<file path="src/rtl/pkt_pkg.sv">
// Frame layout shared by the IQ packetizer and depacketizer: 2 pad bytes, Ethernet,
// IPv4 and UDP headers, a 64-bit sequence number, then 32-bit IQ words.
package pkt_pkg;

    localparam logic [15:0] ETHERTYPE_IPV4 = 16'h0800;
    localparam logic [7:0]  IP_VER_IHL     = 8'h45;
    localparam logic [7:0]  IP_PROTO_UDP   = 8'h11;

    localparam int unsigned HDR_BYTES     = 44;
    localparam int unsigned SEQ_BYTES     = 8;
    localparam int unsigned UDP_HDR_BYTES = 8;
    localparam logic [15:0] UDP_OVERHEAD  = 16'(UDP_HDR_BYTES + SEQ_BYTES);

    localparam logic [3:0] W_MAC_LO  = 4'd1;
    localparam logic [3:0] W_ETYPE   = 4'd3;
    localparam logic [3:0] W_IPVER   = 4'd4;
    localparam logic [3:0] W_PROTO   = 4'd6;
    localparam logic [3:0] W_DST_IP  = 4'd8;
    localparam logic [3:0] W_PORTS   = 4'd9;
    localparam logic [3:0] W_UDP_LEN = 4'd10;
    localparam logic [3:0] W_SEQ_LO  = 4'(HDR_BYTES / 4);
    localparam logic [3:0] W_SEQ_HI  = 4'(HDR_BYTES / 4 + 1);

    typedef enum logic [2:0] {
        ST_IDLE,
        ST_HDR,
        ST_SEQ,
        ST_PAYLOAD,
        ST_TAIL,
        ST_DISCARD
    } rx_state_t;

    // Sequence number travels LSB byte first.
    function automatic logic [31:0] bswap32(input logic [31:0] w);
        return {w[7:0], w[15:8], w[23:16], w[31:24]};
    endfunction

    // Wire order {I_lo,I_hi,Q_lo,Q_hi} to host order {I,Q}.
    function automatic logic [31:0] iq_swap(input logic [31:0] w);
        return {w[23:16], w[31:24], w[7:0], w[15:8]};
    endfunction

endpackage

</file>
<file path="src/rtl/sat_counter16.sv">
// 16-bit event counter that sticks at 16'hFFFF; synchronous active-low reset.
module sat_counter16 (
    input  logic        clk,
    input  logic        reset_n,
    input  logic        inc,
    output logic [15:0] count
);

    always_ff @(posedge clk) begin
        if (!reset_n) begin
            count <= '0;
        end else if (inc && (count != '1)) begin
            count <= count + 16'd1;
        end
    end

endmodule

</file>
<file path="src/rtl/udp_iq_depacketizer.sv">
// Strips Ethernet/IPv4/UDP headers from MAC RX frames, writes IQ payload to the sample FIFO,
// tracks the 64-bit sequence number and keeps frame statistics.
module udp_iq_depacketizer
    import pkt_pkg::*;
#(
    parameter logic [47:0] LOCAL_MAC  = 48'h021234567890,
    parameter logic [31:0] LOCAL_IP   = {8'd192, 8'd168, 8'd50, 8'd50},
    parameter logic [15:0] LOCAL_PORT = 16'd32179,
    parameter int unsigned MAX_IQ     = 367
) (
    input  logic        clk,
    input  logic        reset_n,
    input  logic [31:0] rx_data,
    input  logic        rx_dval,
    input  logic        rx_sop,
    input  logic        rx_eop,
    input  logic [1:0]  rx_mod,
    input  logic        rx_err,
    output logic        rx_rdy,
    output logic [31:0] out_data,
    output logic        out_wren,
    input  logic        out_full,
    output logic        frame_done,
    output logic        frame_drop,
    output logic        frame_err,
    output logic        seq_gap,
    output logic [63:0] last_seq,
    output logic [15:0] cnt_done,
    output logic [15:0] cnt_drop,
    output logic [15:0] cnt_err,
    output logic [15:0] cnt_gap
);

    localparam int unsigned NW       = $clog2(MAX_IQ + 1);
    localparam logic [13:0] MAX_IQ_W = 14'(MAX_IQ);

    rx_state_t       state, state_nx;
    logic [3:0]      widx, widx_nx;
    logic            mac_hi_local, mac_hi_local_nx;
    logic            mac_hi_bcast, mac_hi_bcast_nx;
    logic [NW-1:0]   n_words, n_words_nx;
    logic [NW-1:0]   pcnt, pcnt_nx;
    logic            ovf, ovf_nx;
    logic [63:0]     seq_r, seq_nx;
    logic [63:0]     exp_seq;
    logic            exp_valid;
    logic [31:0]     data_nx;
    logic            wr_nx, done_nx, drop_nx, err_nx;
    logic            hdr_ok;
    logic            word_whole;
    logic [15:0]     udp_len, iq_bytes;
    logic [13:0]     iq_words;
    logic [NW-1:0]   n_calc;

    assign udp_len    = rx_data[31:16];
    assign iq_bytes   = udp_len - UDP_OVERHEAD;
    assign iq_words   = iq_bytes[15:2];
    assign n_calc     = (iq_words > MAX_IQ_W) ? NW'(MAX_IQ) : NW'(iq_words);
    assign word_whole = !(rx_eop && (rx_mod != 2'd0));

    always_comb begin
        hdr_ok = 1'b1;
        case (widx)
            W_MAC_LO:  hdr_ok = (mac_hi_local && (rx_data == LOCAL_MAC[31:0])) ||
                                (mac_hi_bcast && (rx_data == '1));
            W_ETYPE:   hdr_ok = (rx_data[15:0] == ETHERTYPE_IPV4);
            W_IPVER:   hdr_ok = (rx_data[31:24] == IP_VER_IHL);
            W_PROTO:   hdr_ok = (rx_data[23:16] == IP_PROTO_UDP);
            W_DST_IP:  hdr_ok = (rx_data == LOCAL_IP);
            W_PORTS:   hdr_ok = (rx_data[15:0] == LOCAL_PORT);
            W_UDP_LEN: hdr_ok = (udp_len >= UDP_OVERHEAD);
            default:   hdr_ok = 1'b1;
        endcase
    end

    always_comb begin
        state_nx        = state;
        widx_nx         = widx;
        mac_hi_local_nx = mac_hi_local;
        mac_hi_bcast_nx = mac_hi_bcast;
        n_words_nx      = n_words;
        pcnt_nx         = pcnt;
        ovf_nx          = ovf;
        seq_nx          = seq_r;
        data_nx         = out_data;
        wr_nx           = 1'b0;
        done_nx         = 1'b0;
        drop_nx         = 1'b0;
        err_nx          = 1'b0;
        if (rx_dval && rx_sop) begin
            // A sop always restarts parsing; the interrupted frame is reported by how far it got.
            case (state)
                ST_SEQ, ST_PAYLOAD, ST_TAIL: err_nx  = 1'b1;
                ST_DISCARD:                  drop_nx = 1'b1;
                default: ;
            endcase
            mac_hi_local_nx = (rx_data[15:0] == LOCAL_MAC[47:32]);
            mac_hi_bcast_nx = (rx_data[15:0] == 16'hFFFF);
            widx_nx         = W_MAC_LO;
            pcnt_nx         = '0;
            ovf_nx          = 1'b0;
            if (rx_eop) begin
                drop_nx  = 1'b1;
                state_nx = ST_IDLE;
            end else if (mac_hi_local_nx || mac_hi_bcast_nx) begin
                state_nx = ST_HDR;
            end else begin
                state_nx = ST_DISCARD;
            end
        end else if (rx_dval) begin
            case (state)
                ST_HDR: begin
                    widx_nx = widx + 4'd1;
                    if (rx_eop) begin
                        drop_nx  = 1'b1;
                        state_nx = ST_IDLE;
                    end else if (!hdr_ok) begin
                        state_nx = ST_DISCARD;
                    end else if (widx == W_UDP_LEN) begin
                        n_words_nx = n_calc;
                        state_nx   = ST_SEQ;
                    end
                end
                ST_SEQ: begin
                    widx_nx = widx + 4'd1;
                    if (widx == W_SEQ_LO) begin
                        seq_nx[31:0] = bswap32(rx_data);
                        if (rx_eop) begin
                            drop_nx  = 1'b1;
                            state_nx = ST_IDLE;
                        end
                    end else begin
                        seq_nx[63:32] = bswap32(rx_data);
                        if (rx_eop) begin
                            state_nx = ST_IDLE;
                            if (n_words != '0) drop_nx = 1'b1;
                            else if (rx_err)   err_nx  = 1'b1;
                            else               done_nx = 1'b1;
                        end else begin
                            state_nx = (n_words == '0) ? ST_TAIL : ST_PAYLOAD;
                        end
                    end
                end
                ST_PAYLOAD: begin
                    if (word_whole) begin
                        pcnt_nx = pcnt + 1'b1;
                        if (out_full) begin
                            ovf_nx = 1'b1;
                        end else begin
                            wr_nx   = 1'b1;
                            data_nx = iq_swap(rx_data);
                        end
                    end
                    if (rx_eop) begin
                        state_nx = ST_IDLE;
                        if (rx_err || ovf_nx || (pcnt_nx < n_words)) err_nx  = 1'b1;
                        else                                         done_nx = 1'b1;
                    end else if (pcnt_nx == n_words) begin
                        state_nx = ST_TAIL;
                    end
                end
                ST_TAIL: begin
                    if (rx_eop) begin
                        state_nx = ST_IDLE;
                        if (rx_err || ovf) err_nx  = 1'b1;
                        else               done_nx = 1'b1;
                    end
                end
                ST_DISCARD: begin
                    if (rx_eop) begin
                        drop_nx  = 1'b1;
                        state_nx = ST_IDLE;
                    end
                end
                default: ;
            endcase
        end
    end

    always_ff @(posedge clk) begin
        if (!reset_n) begin
            state        <= ST_IDLE;
            widx         <= '0;
            mac_hi_local <= 1'b0;
            mac_hi_bcast <= 1'b0;
            n_words      <= '0;
            pcnt         <= '0;
            ovf          <= 1'b0;
            seq_r        <= '0;
            exp_seq      <= '0;
            exp_valid    <= 1'b0;
            rx_rdy       <= 1'b0;
            out_data     <= '0;
            out_wren     <= 1'b0;
            frame_done   <= 1'b0;
            frame_drop   <= 1'b0;
            frame_err    <= 1'b0;
            seq_gap      <= 1'b0;
            last_seq     <= '0;
        end else begin
            state        <= state_nx;
            widx         <= widx_nx;
            mac_hi_local <= mac_hi_local_nx;
            mac_hi_bcast <= mac_hi_bcast_nx;
            n_words      <= n_words_nx;
            pcnt         <= pcnt_nx;
            ovf          <= ovf_nx;
            seq_r        <= seq_nx;
            rx_rdy       <= 1'b1;
            out_data     <= data_nx;
            out_wren     <= wr_nx;
            frame_done   <= done_nx;
            frame_drop   <= drop_nx;
            frame_err    <= err_nx;
            seq_gap      <= done_nx && exp_valid && (seq_nx != exp_seq);
            if (done_nx) begin
                last_seq  <= seq_nx;
                exp_seq   <= seq_nx + 64'd1;
                exp_valid <= 1'b1;
            end
        end
    end

    sat_counter16 u_cnt_done (.clk(clk), .reset_n(reset_n), .inc(frame_done), .count(cnt_done));
    sat_counter16 u_cnt_drop (.clk(clk), .reset_n(reset_n), .inc(frame_drop), .count(cnt_drop));
    sat_counter16 u_cnt_err  (.clk(clk), .reset_n(reset_n), .inc(frame_err),  .count(cnt_err));
    sat_counter16 u_cnt_gap  (.clk(clk), .reset_n(reset_n), .inc(seq_gap),    .count(cnt_gap));

endmodule
</file>
<file path="config.mk">
export PLATFORM = ihp-sg13g2
export DESIGN_NAME = udp_iq_depacketizer
export DESIGN_NICKNAME = d
export VERILOG_FILES = /design/src/rtl/pkt_pkg.sv /design/src/rtl/sat_counter16.sv /design/src/rtl/udp_iq_depacketizer.sv
export SDC_FILE = /design/constraint.sdc
export NUM_CORES = 1
export LEC_CHECK = 0
export ABC_AREA = 1
export BUFFER_PORTS_ARGS = -buffer_cell sg13g2_buf_2
export CAP_MARGIN = 40
export CORE_ASPECT_RATIO = 0.75
export CORE_MARGIN = 22
export CORE_UTILIZATION = 60
export CTS_BUF_LIST = sg13g2_buf_4 sg13g2_buf_8
export CTS_CLUSTER_SIZE = 6
export DETAILED_ROUTE_END_ITERATION = 12
export PLACE_DENSITY_LB_ADDON = 0.1
export SETUP_SLACK_MARGIN = 0.2
export SYNTH_ARGS = -nofsm -noshare
export SYNTH_HDL_FRONTEND = slang
export SYNTH_SLANG_ARGS = --single-unit
</file>
<file path="constraint.sdc">
create_clock -name clk -period 11.02 [get_ports clk]
set_clock_uncertainty 0.2 [all_clocks]
set_input_delay 2.204 -clock clk [delete_from_list [all_inputs] [get_ports clk]]
set_output_delay 2.204 -clock clk [all_outputs]
set_load 0.05 [all_outputs]
</file>
==> run metrics, run 1 <==
post-CTS setup buffers=0; Setup TNS=0 ns; Vias/cell=5.85; crit-path max FO=8; Hold Path Depth=2; worst vdd ir=1.02 mV; # DRC=0; max incr delay on CP=0.35 ns; worst hold start=out_data[1]; count of cell types in the netlist=35; RSZ-0062 raised after global routing=false; clk sinks=323; reg2reg start=widx[3]; Compound-Gate Fraction of Synth Area=13.5%; Metal2 WL=35000 um; leakage power=1.05 uW; Metal2 Use GR=29.6%; antenna violation net count after detailed routing=0; first-pass detailed-route iteration total=5; most common cell after layout, fill and taps aside=nor2_1; WP data arrival=6.64 ns; number of global-route vias before repair=15600; ys flop type=dfrbpq_1; PortBufs=206; final WL=71000 um; clock latency on the worst-skew pair=0.31 ns; die width=305 um; simple-gate share of the synthesized area=22.7%; full die area=73300 um^2; slew margin rel.=80.4%; Synth Instances=2075; Mapped Avg Cell Area=14.8 um^2; Root Buffer=buf_8; Yosys warnings=1; Initial Util=61.0%; R2R setup slack=5.90 ns; xor/xnor share of the synthesized area=3.83%; Hold Crit Endpoint=out_data[1]; CP Capture Type=register; fin cells=2660; Final Max Tran Viols=0; Num CTS Buffers=63; global-route usage over all layers=12.5%; Die H=240 um; CTS tree=built; first-pass GRT wire length=108000 um; Final Hold Fails=0; final setup vio count=0; hold buffers post-CTS=0; sequential-to-total area share from yosys stat=51.5%; largest family of logic cells by synthesized area=simple AND/OR/NAND/NOR gates; synth top area cells=dfrbpq_1 52%, nor2_1 7.9%, a21oi_1 7.2%; status=completed; row count=51; Worst Path Required=11.01 ns; Hold Crit Class=register to register; total grt overflow=0; CTS Buffer Depth=3; Well Taps=0; R2R cell count=22; io pins=207; share of layout cells above drive strength 1=11.7%; Global Route Metal3 Usage=21.0%; Pwr per Cell Area=69.1 nW/um^2; Tightest Pin Transition=0.490 ns; Metal4 Resource Use GR=0.141%; max cap viols=0; n_diodes=0; crit path kind=input port to register; initial antenna violation count=0; Yosys top cell area share=51.5%; cells along the critical path=buf_2 > inv_2 > nor2_2 > nand3_1 > buf_1 > buf_1 > buf_1 > a21oi_2 > nor3_2 > nand4_1 > nor3_2 > nand4_1 > nor3_2 > nand4_1 > nor3_2 > nand4_1 > nor3_2 > nand4_1 > nor3_2 > nand3_1 > nand2_1 > nor2b_2 > nor2b_2; placed cell count=2594; flops & latches, synth=323; post-synthesis mux area share=0%; Detailed Route Iter0 Violations=888; core area=50300 um^2; H-tree depth=3; Tmin final=6.65 ns; Setup crit start kind=input port; Max Fclk=150 MHz; max-fanout violation count=0; Metal4 Routed Length=2920 um; CTS clk-pin slew, worst paths=0.03 ns; CP most frequent cell=nor3_2; largest net degree at the start of global routing=9; HPWL after detailed placement=57700 um; routed length per placed instance=26.7 um; final critical-path share of the clock period=60.3%; Final Net Count=2700; slowest CP cell=nand4_1; leading area contributor after synthesis=dfrbpq_1; busiest grt layer=Metal2; Metal3 wire length=33000 um; Reg2Reg Capture Point=exp_seq[56]; # resized after CTS=0; commonest cells after routing, fill and taps aside=335 x nor2_1, 323 x dfrbpq_1, 323 x tiehi, 255 x inv_1, 243 x a21oi_1; mapped cell area=30700 um^2; final RePlAce weighted congestion=0.574; area delta synth->final=17.9%; Vias=15600
==> sequential cells by signal (all words and copies together), names as in the netlist, 3 cells and up <==
| register | count |
|---|---|
| exp_seq | 64 |
| last_seq | 64 |
| n_words | 9 |
| out_data | 32 |
| pcnt | 9 |
| seq_r | 64 |
| state | 3 |
| u_cnt_done.count | 16 |
| u_cnt_drop.count | 16 |
| u_cnt_err.count | 16 |
| u_cnt_gap.count | 16 |
| widx | 4 |
==> stage by stage <==
stage | util [%] | total power [uW] | hold WS [ns] | worst slack (ns) | area, um^2
finish | 71.9 | 2500 | 0.0865 | 4.37 | 36200
global route | 71.9 | 2560 | 0.0983 | 4.07 | 36200
CTS | 71.9 | 2500 | 0.0880 | 4.56 | 36200
detailed placement | 68.9 | 1760 | 0.0792 | 4.25 | 34700
global placement | 68.9 | 1760 | 0.0743 | 4.50 | 34700
floorplan | - | 1720 | 0.0627 | 5.80 | 33100
==> Yosys cell counts, drive strengths merged (10+ instances only) <==
master / instances
inv: 260
o21ai: 176
nand2b: 16
nand4: 41
nor3: 122
nor4: 29
dfrbpq: 323
xnor2: 76
buf: 134
a22oi: 14
nor2: 341
nand2: 142
and2: 10
nand3: 69
a21oi: 245
nor2b: 44
==> routing by layer <==
layer / share of wire, % / vias to the layer above
Metal1: - / 7902
Metal3: 46 / 512
Metal4: 4.1 / 18
Metal5: 0.20 / -
Metal2: 49 / 7134
==> worst max-delay path by stage <==
stage                     cells past startpoint          end  startpoint  slack, ns
after floorplan                              28  exp_seq[62]     rx_dval       5.80
after global placement                       23  exp_seq[56]     rx_dval       4.50
after detailed placement                     23  exp_seq[56]     rx_dval       4.25
after CTS                                    23  exp_seq[56]     rx_dval       4.56
after global routing                         23  exp_seq[56]     rx_dval       4.07
final                                        23  exp_seq[56]     rx_dval       4.37
==> area by class of cell <==
| type | count | area [um^2] |
|---|---|---|
| Fill cell | 2438 | 14100 |
| Multi-Input combinational cell | 1357 | 12300 |
| Sequential cell | 323 | 15800 |
| Timing Repair Buffer | 331 | 2780 |
| Clock inverter | 1 | 5.44 |
| Tie cell | 323 | 2340 |
| Inverter | 260 | 1440 |
| Clock buffer | 65 | 1530 |
==> power by group <==
part / internal [uW] / switching [uW] / total (uW)
Combinational: 35.0 / 102 / 138
Sequential: 1610 / 7.93 / 1620
Clock: 433 / 316 / 749
==> critical path: cells and delay by family <==
kind                   cells  cell delay [ns]
AO/OA/AOI/OAI              1             0.17
buffers and inverters      5             0.76
AND/OR/NAND/NOR           17             3.50
==> kinds of logic after synthesis <==
logic type / after synthesis
other cells: 1
simple gates: 829
buf+inv: 394
flops: 323
xor+xnor: 81
compound gates: 447
Note: power is estimated with default switching activity, not from simulation.
==> inputs of run 2 (changes only) <==
--- a/config.mk
+++ b/config.mk
@@ -10,7 +10,7 @@
 export CAP_MARGIN = 40
 export CORE_ASPECT_RATIO = 0.75
 export CORE_MARGIN = 22
-export CORE_UTILIZATION = 60
+export CORE_UTILIZATION = 54
 export CTS_BUF_LIST = sg13g2_buf_4 sg13g2_buf_8
 export CTS_CLUSTER_SIZE = 6
 export DETAILED_ROUTE_END_ITERATION = 12
==> constraint.sdc (replaced) <==
create_clock -name clk -period 6 [get_ports clk]
set_clock_uncertainty 0.2 [all_clocks]
set_input_delay 1.2 -clock clk [delete_from_list [all_inputs] [get_ports clk]]
set_output_delay 1.2 -clock clk [all_outputs]
set_load 0.05 [all_outputs]
==> run metrics, run 2 (synthesis gave the netlist of run 1 again) <==
status=completed; first-pass detailed-route iteration total=5; fillers=2956; crit-path max FO=7; routed length per placed instance=26.9 um; Sw Pwr=778 uW; Vias/cell=5.69; R2R cell count=22; final RePlAce weighted congestion=0.566; Final Net Count=2701; core area=56100 um^2; # resized after CTS=0; Logic pwr share=5.5%; n_diodes=0; CTS tree=built; full die area=80000 um^2; Die H=251 um; leakage power=1.40 uW; max-fanout violation count=0; CP startpoint=rx_dval; number of global-route vias before repair=15400; post-CTS setup buffers=0; global-route usage over all layers=11.5%; total grt overflow=0; # DRC=0; antenna violation net count after detailed routing=0; H-tree depth=3; CP Capture Type=register; Pwr per Cell Area=127 nW/um^2; Worst Path Required=5.98 ns; Vias=15100; clk sinks=323; first-pass GRT wire length=108000 um; area delta synth->final=17.9%; Final Hold Fails=0; Num CTS Buffers=63; final critical-path share of the clock period=90.7%; total power=4590 uW; io pins=207; Final Max Tran Viols=0; switching share of total power=16.9%; reg2reg start=state[2]; Well Taps=0; Hold Crit Class=register to register; most common cell after layout, fill and taps aside=nor2_1; CTS clk-pin slew, worst paths=0.03 ns; commonest cells after routing, fill and taps aside=335 x nor2_1, 323 x dfrbpq_1, 323 x tiehi, 255 x inv_1, 243 x a21oi_1; slew margin rel.=83.0%; Reg power frac=64.6%; final WL=71600 um; HPWL after detailed placement=58400 um; Setup crit end=exp_seq[56]; row count=54; Reg2Reg Capture Point=exp_seq[56]; Setup crit start kind=input port; top flop regs=exp_seq: 64 flops, last_seq: 64 flops, seq_r: 64 flops; largest net degree at the start of global routing=9; WP data arrival=5.43 ns; Setup TNS=0 ns; Tightest Pin Transition=0.427 ns; Root Buffer=buf_8; R2R setup slack=1.08 ns; clock latency on the worst-skew pair=0.31 ns; share of layout cells above drive strength 1=11.6%; worst vdd ir=2.64 mV; P_int=3810 uW; PortBufs=206; Initial Util=54.7%; final setup vio count=0; max cap viols=0; initial antenna violation count=0; RSZ-0062 raised after global routing=false; crit path kind=input port to register; CTS Buffer Depth=3; die width=319 um; Tmin final=5.44 ns; Detailed Route Iter0 Violations=812; Max Fclk=184 MHz; hold buffers post-CTS=0; clock network fraction of total power=29.9%
## run 2: changes by cell type in the layout (fill, tap and decap cells not counted)
cell   change
buf_1      +1
## run 2: worst min-delay path by stage
stage,depth (start not counted),endpoint,start
final,2,last_seq[12],last_seq[12]
after global routing,2,out_data[17],out_data[17]
after CTS,2,seq_gap,exp_valid
after detailed placement,2,out_data[24],out_data[24]
after global placement,2,out_data[29],out_data[29]
after floorplan,2,seq_gap,exp_valid
## run 2: layout make-up
type	count	area (um^2)	share of cell area (%)
clock buffer	65	1530	4.23
clock inverter	1	5.44	0.0150
inverter	260	1440	3.98
multi-input combinational	1357	12300	33.9
sequential	323	15800	43.7
tie	323	2340	6.47
timing repair buffer	332	2780	7.68
## run 2: routing by layer
| metal | up-vias | routed length, um | global-route usage [%] |
|---|---|---|---|
| Metal5 | - | 173 | 0 |
| Metal4 | 20 | 2650 | 0.314 |
| Metal3 | 398 | 33700 | 19.5 |
| Metal2 | 6823 | 35100 | 27.0 |
| Metal1 | 7890 | - | - |
## run 2: through the flow
step	setup WS, ns	cell area, um^2	util, %	hold WS (ns)	std cells
after global placement	0.644	34700	61.8	0.0740	2595
after floorplan	1.78	33100	-	0.0627	2397
after global routing	0.258	36200	64.5	0.104	2661
after CTS	0.733	36200	64.5	0.0888	2661
final	0.558	36200	64.5	0.0857	2661
after detailed placement	0.406	34700	61.8	0.0804	2595
## run 2: worst max-delay path: stages
cell	delay, ns
buf_2	0.07
inv_2	0.05
nor2_2	0.13
nand3_1	0.29
buf_1	0.20
buf_1	0.16
nor2_1	0.07
a21oi_1	0.10
inv_1	0.09
nand4_1	0.30
nor3_2	0.20
nand4_1	0.30
nor3_2	0.19
nand4_1	0.37
nor3_2	0.30
nand4_1	0.27
nor3_2	0.18
nand4_1	0.31
nor3_2	0.28
nand3_1	0.14
nand2_1	0.06
nor2b_2	0.11
nor2b_2	0.03
## run 2: power groups by stage
stage	Sequential, uW	Combinational, uW	Clock, uW
after CTS	2970	246	1380
after global placement	3000	242	0
after floorplan	3010	153	0
after global routing	2970	278	1460
final	2970	252	1370
after detailed placement	3000	245	0
